$ cat src/rtl/param_shift_pipeline.sv
// Elastic DEPTH-stage pipeline applying a per-item step (pass/rotl/shr/inc) on entry to each stage.
// Optional PIPE_STATS_EN adds a saturating 16-bit output-transfer counter on port item_count.
module param_shift_pipeline #(
  parameter int WIDTH = 8,
  parameter int DEPTH = 4
) (
  input  logic             clk,
  input  logic             reset,
  input  logic             flush,
  input  logic             in_valid,
  output logic             in_ready,
  input  logic [WIDTH-1:0] data_in,
  input  logic [1:0]       mode,
  output logic             out_valid,
  input  logic             out_ready,
  output logic [WIDTH-1:0] data_out
`ifdef PIPE_STATS_EN
  ,
  output logic [15:0]      item_count
`endif
);

  function automatic logic [WIDTH-1:0] step(input logic [WIDTH-1:0] d, input logic [1:0] m);
    logic [WIDTH-1:0] r;
    case (m)
      2'b00:   r = d;
      2'b01:   r = {d[WIDTH-2:0], d[WIDTH-1]};
      2'b10:   r = {1'b0, d[WIDTH-1:1]};
      default: r = d + WIDTH'(1);
    endcase
    return r;
  endfunction

  logic [DEPTH-1:0] valid_q, valid_d;
  logic [WIDTH-1:0] data_q [DEPTH];
  logic [WIDTH-1:0] data_d [DEPTH];
  logic [1:0]       mode_q [DEPTH];
  logic [1:0]       mode_d [DEPTH];

  logic [DEPTH-1:0] adv;
  logic [DEPTH-1:0] load;
  logic [WIDTH-1:0] src_data [DEPTH];
  logic [1:0]       src_mode [DEPTH];

  // Walk from the output back to the input: a stage may move if the one after it is free.
  always_comb begin : stall_chain
    logic down_free;
    logic a;
    down_free = out_ready;
    a         = 1'b0;
    adv       = '0;
    for (int i = DEPTH - 1; i >= 0; i--) begin
      a         = valid_q[i] & down_free;
      adv[i]    = a;
      down_free = ~valid_q[i] | a;
    end
    in_ready = down_free | flush;
  end

  assign load[0]     = in_valid & in_ready & ~flush;
  assign src_data[0] = data_in;
  assign src_mode[0] = mode;

  genvar gi;
  generate
    for (gi = 1; gi < DEPTH; gi++) begin : g_link
      assign load[gi]     = adv[gi-1];
      assign src_data[gi] = data_q[gi-1];
      assign src_mode[gi] = mode_q[gi-1];
    end
  endgenerate

  always_comb begin
    for (int i = 0; i < DEPTH; i++) begin
      valid_d[i] = flush ? 1'b0 : (load[i] | (valid_q[i] & ~adv[i]));
      data_d[i]  = data_q[i];
      mode_d[i]  = mode_q[i];
      if (load[i]) begin
        data_d[i] = step(src_data[i], src_mode[i]);
        mode_d[i] = src_mode[i];
      end
    end
  end

  always_ff @(posedge clk or posedge reset) begin
    if (reset) begin
      valid_q <= '0;
      for (int i = 0; i < DEPTH; i++) begin
        data_q[i] <= '0;
        mode_q[i] <= '0;
      end
    end else begin
      valid_q <= valid_d;
      for (int i = 0; i < DEPTH; i++) begin
        data_q[i] <= data_d[i];
        mode_q[i] <= mode_d[i];
      end
    end
  end

  assign out_valid = valid_q[DEPTH-1];
  assign data_out  = data_q[DEPTH-1];

`ifdef PIPE_STATS_EN
  logic [15:0] count_q, count_d;

  // A flush wins over a same-cycle output transfer, so nothing is counted then.
  always_comb begin
    count_d = count_q;
    if (flush) begin
      count_d = '0;
    end else if (out_valid && out_ready && (count_q != 16'hFFFF)) begin
      count_d = count_q + 16'd1;
    end
  end

  always_ff @(posedge clk or posedge reset) begin
    if (reset) begin
      count_q <= '0;
    end else begin
      count_q <= count_d;
    end
  end

  assign item_count = count_q;
`endif

endmodule

$ cat config.mk
export PLATFORM = asap7
export DESIGN_NAME = param_shift_pipeline
export DESIGN_NICKNAME = d
export VERILOG_FILES = /design/src/rtl/param_shift_pipeline.sv
export SDC_FILE = /design/constraint.sdc
export NUM_CORES = 1
export LEC_CHECK = 0
export BUFFER_PORTS_ARGS = -buffer_cell BUFx4_ASAP7_75t_R
export CAP_MARGIN = 20
export CORE_ASPECT_RATIO = 1.1
export CORE_MARGIN = 2.5
export CORE_UTILIZATION = 63
export CORNER = BC
export DETAILED_ROUTE_END_ITERATION = 7
export PLACE_DENSITY = 0.91
export SLEW_MARGIN = 20
export SYNTH_ARGS = -nofsm -noshare
export SYNTH_HDL_FRONTEND = slang
export SYNTH_SLANG_ARGS = --single-unit
$ cat constraint.sdc
# times in ps, capacitances in fF
create_clock -name clk -period 600 [get_ports clk]
set_input_delay 30 -clock clk [delete_from_list [all_inputs] [get_ports clk]]
set_output_delay 30 -clock clk [all_outputs]
set_load 5 [all_outputs]
==> metrics.md, run 1 <==
| Metric | Value |
|---|---|
| Max Clk Rate | `roughly 4600 MHz` |
| Deepest clock path buffer count | `2` |
| Cell Rows | `33` |
| CTS root buf | `BUFx2` |
| Complex-gate fraction of the synthesized area | `a little under a third` |
| Total CTS buffers | `5` |
| Die Span Y | `between 10 and 15 um` |
| Hold buffers post-CTS | `1` |
| Internal | `around 280 uW` |
| Core ar. | `75.1 um^2` |
| Share of layout cells above drive strength 1 | `between 30% and 40%` |
| M2 Resource Use GR | `9.68%` |
| CP max FO | `14` |
| Vias in the first global route | `roughly 3200` |
| Hold Vio Cnt, Final | `0` |
| DR iter-0 viols | `~120` |
| CP Data Required Time | `627 ps` |
| Worst VDD drop | `approximately 0.0017 V` |
| Fin nets | `450` |
| Initial Utilization | `between 60% and 70%` |
| Ys async rst share | `100%` |
| Status | `finished, final reports clean` |
| Total grt overflow | `0` |
| Antenna cells | `0` |
| Hold/Removal Path Class | `input port to asynchronous set/reset pin` |
| Die area | `193 um^2` |
| Area grow syn2layout | `8.48%` |
| Fillers | `between 300 and 400` |
| Setup tns final | `0 ps` |
| Clock Sinks | `42` |
| Combinational power share | `between 40% and 50%` |
| Hpwl dp | `between 700 and 800 um` |
| Worst clock skew | `~3.7 ps` |
| Crit. End Element | `register` |
| Port Buffers | `24` |
| Syn_area_per_cell | `0.124 um^2` |
| CP bufs+invs | `0` |
| Most common cell in the netlist | `INVx1` |
| DRC violations left | `0` |
| Post-layout util | `between 70% and 80%` |
| FF+latch count, synth | `42` |
| Slew @ Worst Pin | `about 110 ps` |
| Top-area cell type share of the netlist area | `31.9%` |
| M3 Track Usage GR | `between 10% and 20%` |
| Global-route usage over all layers | `around 5.5%` |
| Routability cong. | `around 0.54` |
| Sequential share of power | `between 40% and 50%` |
| DRT antenna net count | `0` |
| Register Area | `around 16 um^2` |
| CP Launch Type | `register` |
| Adder-Cell Fraction of Synth Area | `0%` |
| CP Data Arrival Time | `about 240 ps` |
| Multi-input gate area | `roughly 29 um^2` |
| Worst path max stage delay | `between 50 and 60 ps` |
| Net Sw Power | `178 uW` |
| Top_reg_cell synth | `DFFASRHQNx1` |
| Slew Limit Headroom | `between 60% and 70%` |
| Drt first pass iters | `4` |
| Main combinational cell family by area after synthesis | `compound AO/OA/AOI/OAI gates` |
| Clock slew at reported path FFs | `27 ps` |
| Sw Ratio | `between 30% and 40%` |
| Max_cap viols | `0` |
| Mapped cell area | `between 40 and 50 um^2` |
| RSZ-0062 raised after global routing | `false` |
| Routed WL per cell | `between 1.5 and 2 um` |
| Synth warnings | `1` |
| Sequential share of the synthesized area | `between 30% and 40%` |
| Critical Setup Path Class | `register to register` |
| Leak pwr | `28.8 nW` |
| Tmin final | `~220 ps` |
| Post-CTS setup repair buffer count | `0` |
| Cells along the critical path | `OR4x1, OA211x2, OA211x2, AOI21x1` |
| Slew Limit Fails | `0` |
| Setup violators final | `0` |
| CP top delay family | `compound AO/OA/AOI/OAI gates` |
| Number of different library cells in the post-synthesis netlist | `33` |
| XOR/XNOR Fraction of Synth Area | `2.89%` |
| Post-route clock period utilization | `between 30 and 40%` |
| CTS resizes | `0` |
| Most frequent cells after synthesis | `INVx1 (45), DFFASRHQNx1 (42), BUFx2 (34), AO21x1 (28), OA21x2 (28)` |
| WL final | `877 um` |
| CP most frequent cell | `OA211x2` |
| Clock group share of total power | `about 14%` |
| Die W | `about 13 um` |
| Pwr dens | `about 8400 nW/um^2` |
| Top Usage Layer GRT | `M3` |
| CP max stage cell | `DFFASRHQNx1` |
| H-tree depth | `2` |
| Via density | `a little over 7` |
| Mapped Cells | `between 400 and 500` |
| Via count | `approximately 3600` |
| Synth area leaders | `DFFASRHQNx1 (32%), OA21x2 (5.7%), BUFx2 (5.0%), AO21x1 (4.9%), NAND2x1 (4.2%)` |
| Post-synthesis simple-gate area fraction | `24.1%` |
| CTS tree | `done` |
| First-pass GRT wire length | `between 1000 and 1500 um` |
| Synth area leader | `DFFASRHQNx1` |
| M4 Use GR | `under 10%` |
| IO Count | `25` |
| Clk Latency, worst-skew pair | `about 40 ps` |
| Largest net degree at the start of global routing | `26` |
[power groups by stage]
stage               Sequential, mW  Combinational, mW  Clock, mW
floorplan                    0.152              0.221          0
global placement             0.184              0.201          0
detailed placement           0.185              0.205          0
finish                       0.182              0.206     0.0657
CTS                          0.182              0.206     0.0660
global route                 0.185              0.214     0.0691
[flip-flops by register name, indices dropped and copies added, names as in the netlist]
signal    flops
data_out      8
valid_q       4
data_q       24
mode_q        6
[through the flow]
step / std cells / cell area [um^2] / setup WS (ps) / total power [mW] / hold slack [ps]
4_1_cts: 502 / 54.1 / 384 / 0.454 / 4.69
5_1_grt: 502 / 54.1 / 377 / 0.468 / 3.44
3_3_place_gp: 491 / 52.8 / 392 / 0.385 / 38.5
3_5_place_dp: 493 / 53.2 / 388 / 0.390 / 38.6
6_report: 502 / 54.1 / 384 / 0.453 / 5.13
2_1_floorplan: 443 / 51.7 / 404 / 0.373 / 24.0
[metal layers]
metal / wire length, um / share of wire [%] / vias up
M1: - / - / 1400
M7: 0 / 0 / -
M2: 268 / 31 / 1958
M4: 55 / 6.3 / 20
M3: 527 / 60 / 174
M6: 0 / 0 / 0
M5: 24 / 2.7 / 0
[cell families after synthesis]
| family | Yosys count |
|---|---|
| compound gates | 129 |
| flops | 42 |
| simple gates | 134 |
| buf+inv | 87 |
| other cells | 1 |
| xor+xnor | 9 |
[area by class of cell]
class                      count  area share, %
inverter                      45           3.64
clock buffer                   8           1.56
timing repair buffer          27           5.47
tie                           42           3.40
tap                           66           3.56
multi-input combinational    272           53.0
sequential                    42           29.4
[worst register-to-register path: stages, from the launching register on]
cell and delay (ps):
DFFASRHQNx1 59, OR4x1 49, OA211x2 47, OA211x2 41, AOI21x1 9
[final timing paths]
path / endpoint / slack [ps] / startpoint / cells past startpoint
worst max-delay path: data_q[25] / 384 / valid_q[1] / 4
worst min-delay path: data_q[29] / 5 / reset / 2
worst max register to register: data_q[25] / 384 / valid_q[1] / 4
worst min register to register: data_out[2] / 38 / data_out[2] / 1
max in group asynchronous: data_q[10] / 516 / reset / 4
min in group clk: valid_q[0] / 7 / in_valid / 2
[cells in the final DEF (no fill, tap or decap), types with 18 or more instances in the layout]
| cell type | instances |
|---|---|
| INVx1 | 45 |
| AND2x2 | 23 |
| OR3x1 | 24 |
| NOR2x1 | 22 |
| NAND2x1 | 24 |
| OA211x2 | 18 |
| TIEHIx1 | 42 |
| AO21x1 | 28 |
| BUFx4 | 24 |
| DFFASRHQNx1 | 42 |
| OA21x2 | 28 |
Note: power is estimated with default switching activity, not from simulation.
==> run 2, diff against run 1 <==
--- a/config.mk
+++ b/config.mk
@@ -5,14 +5,15 @@
 export SDC_FILE = /design/constraint.sdc
 export NUM_CORES = 1
 export LEC_CHECK = 0
+export ABC_AREA = 1
 export BUFFER_PORTS_ARGS = -buffer_cell BUFx4_ASAP7_75t_R
 export CAP_MARGIN = 20
 export CORE_ASPECT_RATIO = 1.1
 export CORE_MARGIN = 2.5
-export CORE_UTILIZATION = 63
+export CORE_UTILIZATION = 62
 export CORNER = BC
 export DETAILED_ROUTE_END_ITERATION = 7
-export PLACE_DENSITY = 0.91
+export PLACE_DENSITY = 0.9
 export SLEW_MARGIN = 20
 export SYNTH_ARGS = -nofsm -noshare
 export SYNTH_HDL_FRONTEND = slang
==> constraint.sdc (replaced) <==
# times in ps, capacitances in fF
create_clock -name clk -period 210 [get_ports clk]
set_input_delay 10.5 -clock clk [delete_from_list [all_inputs] [get_ports clk]]
set_output_delay 10.5 -clock clk [all_outputs]
set_load 5 [all_outputs]
==> metrics.md, run 2 <==
| Metric | Value |
|---|---|
| CP max FO | `4` |
| Top-area cell type share of the netlist area | `between 20 and 30%` |
| Deepest clock path buffer count | `2` |
| CP Data Arrival Time | `180 ps` |
| Post-CTS setup repair buffer count | `0` |
| Global-route usage over all layers | `5.54%` |
| DRC violations left | `0` |
| Worst path max stage delay | `between 50 and 60 ps` |
| CP Data Required Time | `roughly 200 ps` |
| Mapped cell area | `between 50 and 60 um^2` |
| Worst clock skew | `approximately 3.6 ps` |
| Antenna cells | `0` |
| Clock slew at reported path FFs | `about 26 ps` |
| Largest net degree at the start of global routing | `43` |
| Area grow syn2layout | `10.6%` |
| H-tree depth | `2` |
| Total grt overflow | `0` |
| Tmin final | `approximately 190 ps` |
| Placed cell count | `between 500 and 600` |
| Syn_area_per_cell | `around 0.12 um^2` |
| Routed wl M4 | `between 40 and 50 um` |
| CP max stage cell | `DFFASRHQNx1` |
| Max_cap viols | `0` |
| CTS resizes | `0` |
| Worst VDD drop | `0.00663 V` |
| Setup violators final | `0` |
| Pwr dens | `about 21000 nW/um^2` |
| Synth warnings | `1` |
| Fin cells | `between 500 and 600` |
| Post-Place Cell Area | `a little under 60 um^2` |
| Hold Vio Cnt, Final | `0` |
| Biggest register | `data_q` |
| Number of different library cells in the post-synthesis netlist | `34` |
| Status | `finished, final reports clean` |
| Post-layout util | `between 70% and 80%` |
| Critical Setup Path Class | `register to primary output` |
| CP Launch Type | `register` |
| Largest register FFs | `24` |
| Fin nets | `around 520` |
| Die Span Y | `~15 um` |
| Clock Sinks | `42` |
| Most frequent cells in the layout | `NAND2x1 (78), INVx1 (55), NOR2x1 (51)` |
| Via density | `around 6.2` |
| Cell Rows | `35` |
| Most common cell in the netlist | `NAND2x1` |
| Slew @ Worst Pin | `99.8 ps` |
| FF+latch count, synth | `42` |
| XOR/XNOR Fraction of Synth Area | `approximately 2.1%` |
| Routability cong. | `~0.56` |
| Max Clk Rate | `~5200 MHz` |
| Die W | `13.9 um` |
| Post-synthesis simple-gate area fraction | `33.6%` |
| Most common cell after layout, fill and taps aside | `NAND2x1` |
| CTS tree | `done` |
| IO Count | `25` |
| Share of layout cells above drive strength 1 | `between 20 and 25%` |
| Mapped Cells | `roughly 440` |
| Clk Latency, worst-skew pair | `approximately 40 ps` |
| Routed length on M2 | `between 200 and 300 um` |
| Adder-Cell Fraction of Synth Area | `0%` |
| Leak pwr | `between 30 and 40 nW` |
| Fillers | `445` |
| DR WL M3 | `between 500 and 600 um` |
| Drt first pass iters | `4` |
| Synth area leaders | `DFFASRHQNx1 (30%), NAND2x1 (13%), NOR2x1 (8.3%), OAI21x1 (6.7%), AOI21x1 (6.1%)` |
| Top_reg_cell synth | `DFFASRHQNx1` |
| Vias in the first global route | `3541` |
| CTS root buf | `BUFx2` |
| Die area | `205 um^2` |
| Most frequent cells after synthesis | `NAND2x1 (78), INVx1 (55), NOR2x1 (51), DFFASRHQNx1 (42), OAI21x1 (31)` |
| WL final | `892 um` |
| Post-route cell area | `a little under 60 um^2` |
| DRT antenna net count | `0` |
| R2r setup slk | `a little over 30 ps` |
| Routed WL per cell | `about 1.6 um` |
| Hold/Removal Path Class | `input port to register` |
| Synth area leader | `DFFASRHQNx1` |
| First-pass GRT wire length | `around 1600 um` |
| Port Buffers | `24` |
| DR iter-0 viols | `48` |
| Complex-gate fraction of the synthesized area | `approximately a quarter` |
| Slew Limit Headroom | `roughly 69%` |
| Hold buffers post-CTS | `6` |
| RSZ-0062 raised after global routing | `false` |
| Crit. End Element | `primary output` |
| Post-route clock period utilization | `between 90% and 100%` |
| Total CTS buffers | `5` |
| Setup tns final | `0 ps` |
| Slew Limit Fails | `0` |
| Cells along the critical path | `NOR2x2, NAND3x2, INVx1, NAND2x1, BUFx4` |
| Main combinational cell family by area after synthesis | `simple AND/OR/NAND/NOR gates` |
| Sequential share of the synthesized area | `approximately 30%` |
| Hpwl dp | `744 um` |
| Initial Utilization | `64.9%` |
| Core ar. | `roughly 83 um^2` |
| Via count | `3548` |
| Ys async rst share | `between 90% and 100%` |
==> run 2: changes by cell type after synthesis, moves of 20 or more <==
cell / delta
OR3x1: -24
NOR2x1: +29
OA21x2: -21
NAND2x1: +54
OAI21x1: +20
BUFx2: -24
==> run 2: area by class of cell <==
type	instances	area (um^2)	area share (%)
well taps	70	2.04	3.42
flip-flops and latches	42	15.9	26.7
clock buffers	6	0.539	0.904
tie cells	42	1.84	3.08
multi-input cells	311	33.0	55.3
clock inverters	1	0.0729	0.122
repair buffers	35	3.31	5.55
inverters	63	2.96	4.96
==> run 2: kinds of logic after synthesis <==
family / Yosys count
xor+xnor: 7
buf+inv: 83
flops: 42
other cells: 1
compound gates: 117
simple gates: 187
==> run 2: worst max-delay path: cells and delay by family (launching register included) <==
kind | cells | cell delay (ps)
buf+inv | 2 | 37
flops | 1 | 52
simple gates | 3 | 51
==> run 2: final timing paths <==
kind,end,from,depth (start not counted)
min in group asynchronous,valid_q[0],reset,4
hold / removal,data_q[31],data_in[7],5
setup reg to reg,data_q[28],valid_q[3],6
max in group asynchronous,data_out[7],reset,4
hold reg to reg,data_out[0],data_out[0],1
setup / recovery,in_ready,valid_q[3],5
==> run 2: stage by stage <==
step	hold slack [ps]	worst slack, ps	total power, mW
2_1_floorplan	4.53	55.4	1.04
5_1_grt	2.99	10.6	1.31
3_5_place_dp	23.0	33.0	1.11
4_1_cts	1.57	17.7	1.26
6_report	3.12	19.0	1.26
3_3_place_gp	23.0	36.2	1.10
==> run 2: where the power goes <==
group          leakage, nW  internal (mW)  switching [mW]  total, mW
registers             4.89          0.363          0.0818      0.444
clock network        0.419         0.0565          0.0947      0.151
logic                 26.1          0.266           0.397      0.663
total                 31.4          0.685           0.573       1.26
==> run 2: per-layer routing <==
metal  vias up  track usage [%]  part of all wire (%)
M1        1477                -                     -
M6           0                0                     0
M3         115             14.3                    61
M5           0             1.53                   2.7
M2        1937             9.33                    30
M7           -                0                     0
M4          19             1.18                   5.5
==> run 3, diff against run 2 <==
--- a/config.mk
+++ b/config.mk
@@ -10,10 +10,10 @@
 export CAP_MARGIN = 20
 export CORE_ASPECT_RATIO = 1.1
 export CORE_MARGIN = 2.5
-export CORE_UTILIZATION = 62
+export CORE_UTILIZATION = 56
 export CORNER = BC
 export DETAILED_ROUTE_END_ITERATION = 7
-export PLACE_DENSITY = 0.9
+export PLACE_DENSITY = 0.86
 export SLEW_MARGIN = 20
 export SYNTH_ARGS = -nofsm -noshare
 export SYNTH_HDL_FRONTEND = slang
==> constraint.sdc (replaced) <==
# times in ps, capacitances in fF
create_clock -name clk -period 170 [get_ports clk]
set_input_delay 8.5 -clock clk [delete_from_list [all_inputs] [get_ports clk]]
set_output_delay 8.5 -clock clk [all_outputs]
set_load 5 [all_outputs]
==> metrics.md, run 3 (synthesis gave the netlist of run 2 again) <==
| Metric | Value |
|---|---|
| Critical Setup Path Class | `register to register` |
| DRC violations left | `0` |
| Routed wl M4 | `~54 um` |
| Clock Sinks | `42` |
| Worst hold path startpoint | `data_in[3]` |
| Hpwl dp | `738 um` |
| CP Data Arrival Time | `slightly below 200 ps` |
| Reg2Reg Depth | `7` |
| PnR Total Power | `1.60 mW` |
| Die W | `between 10 and 15 um` |
| Total grt overflow | `0` |
| Status | `finished, final reports clean` |
| Most common cell after layout, fill and taps aside | `NAND2x1` |
| Critical R2R Launch | `valid_q[3]` |
| Clk Latency, worst-skew pair | `between 40 and 50 ps` |
| First-pass GRT wire length | `between 1500 and 2000 um` |
| Via density | `approximately 6` |
| IO Count | `25` |
| Worst clock skew | `3.75 ps` |
| Largest net degree at the start of global routing | `32` |
| Leak pwr | `about 36 nW` |
| Top Layer Used | `M5` |
| Worst Slack Setup Final | `roughly 2.5 ps` |
| Crit. End Element | `register` |
| Port Buffers | `24` |
| Vias in the first global route | `3595` |
| Max Clk Rate | `approximately 6000 MHz` |
| Cell Rows | `37` |
| Biggest register | `data_q` |
| Total CTS buffers | `5` |
| Worst hold slack | `between 2 and 3 ps` |
| Slew Limit Fails | `0` |
| CTS tree | `done` |
| Largest register FFs | `24` |
| Area grow syn2layout | `17.8%` |
| Hold Crit Depth | `4` |
| CTS root buf | `BUFx2` |
| Slew @ Worst Pin | `roughly 74 ps` |
| Drt first pass iters | `4` |
| Routed length on M2 | `approximately 280 um` |
| CP Data Required Time | `roughly 200 ps` |
| Share of layout cells above drive strength 1 | `between 20% and 30%` |
| Die area | `~220 um^2` |
| Hold/Removal Path Class | `input port to register` |
| Routed WL per cell | `1.49 um` |
| H-tree depth | `2` |
| Tmin final | `167 ps` |
| Clock slew at reported path FFs | `~27 ps` |
| WL final | `around 900 um` |
| Via count | `3619` |
| Setup violators final | `0` |
| DR iter-0 viols | `35` |
| DRT antenna net count | `0` |
| Pwr dens | `approximately 25000 nW/um^2` |
| RSZ-0062 raised after global routing | `true` |
| Initial Utilization | `between 50% and 60%` |
| Routability cong. | `approximately 0.6` |
| Slew Limit Headroom | `around three quarters` |
| Deepest clock path buffer count | `2` |
| Global-route usage over all layers | `5.11%` |
| Worst VDD drop | `around 0.008 V` |
| FF-to-FF End | `data_q[10]` |
| Core ar. | `roughly 93 um^2` |
| Max_cap viols | `0` |
| DR WL M3 | `between 500 and 600 um` |
| Post-route clock period utilization | `between 90% and 100%` |
| Hold Path End | `data_q[26]` |
| Die Span Y | `~15 um` |
| Post-place setup slack | `around 6 ps` |
| Antenna cells | `0` |
| Most frequent cells in the layout | `NAND2x1 (78), INVx1 (54), NOR2x1 (51)` |
| CP Launch Type | `register` |
| R2r setup slk | `between 2 and 3 ps` |
| Fin nets | `between 500 and 600` |
| CP max FO | `7` |
| Hold Vio Cnt, Final | `0` |
==> run 3: metrics by stage <==
stage | cell area, um^2 | util, % | TNS, ps | instances
2_1_floorplan | 55.7 | - | 0 | 478
3_3_place_gp | 61.0 | 65.8 | 0 | 585
3_5_place_dp | 61.0 | 65.8 | 0 | 585
4_1_cts | 62.6 | 67.5 | -8.38 | 604
5_1_grt | 63.6 | 68.5 | -23.0 | 611
6_report | 63.6 | 68.5 | 0 | 611
==> run 3: final cells by class <==
class                   count  area [um^2]
clock buffers               6        0.539
clock inverters             1       0.0729
fillers                   465         29.2
inverters                  63         2.99
multi-input cells         311         33.0
flip-flops and latches     42         15.9
well taps                  74         2.16
tie cells                  42         1.84
repair buffers             72         7.06
==> run 3: timing repair <==
item,CTS,global route
setup buffers,3,6
hold endpoints to repair,18,0
hold buffers,9,0
endpoints found under the setup margin,1,27
pin swaps,6,7
resized for setup,2,10
gates cloned,0,1
==> run 3: critical path, cell delays in order (launching register included) <==
cell and delay [ps]:
DFFASRHQNx1 52, NOR2x2 17, BUFx6f 17, NAND2x2 11
NAND2x2 12, BUFx6f 17, AO21x1 17, OAI21x1 9
==> run 3: worst max path at each step <==
stage / depth (start not counted) / slack [ps] / endpoint / start
2_1_floorplan: 6 / 15 / data_q[28] / valid_q[3]
3_3_place_gp: 6 / 7 / data_q[31] / valid_q[3]
3_5_place_dp: 6 / 6 / data_q[31] / valid_q[3]
4_1_cts: 7 / -3 / data_q[14] / valid_q[3]
5_1_grt: 7 / -4 / data_q[29] / valid_q[3]
6_report: 7 / 3 / data_q[10] / valid_q[3]
==> run 3: per-layer routing <==
layer | GRT usage, % | vias to the layer above
M1 | - | 1551
M2 | 8.47 | 1934
M3 | 12.8 | 107
M4 | 1.33 | 27
M5 | 1.81 | 0
M6 | 0 | 0
M7 | 0 | -
==> run 3: where the power goes <==
group	switching [mW]	total (mW)	internal (mW)
sequential	0.0802	0.528	0.448
combinational	0.516	0.888	0.371
clock	0.119	0.189	0.0698
total	0.716	1.60	0.889
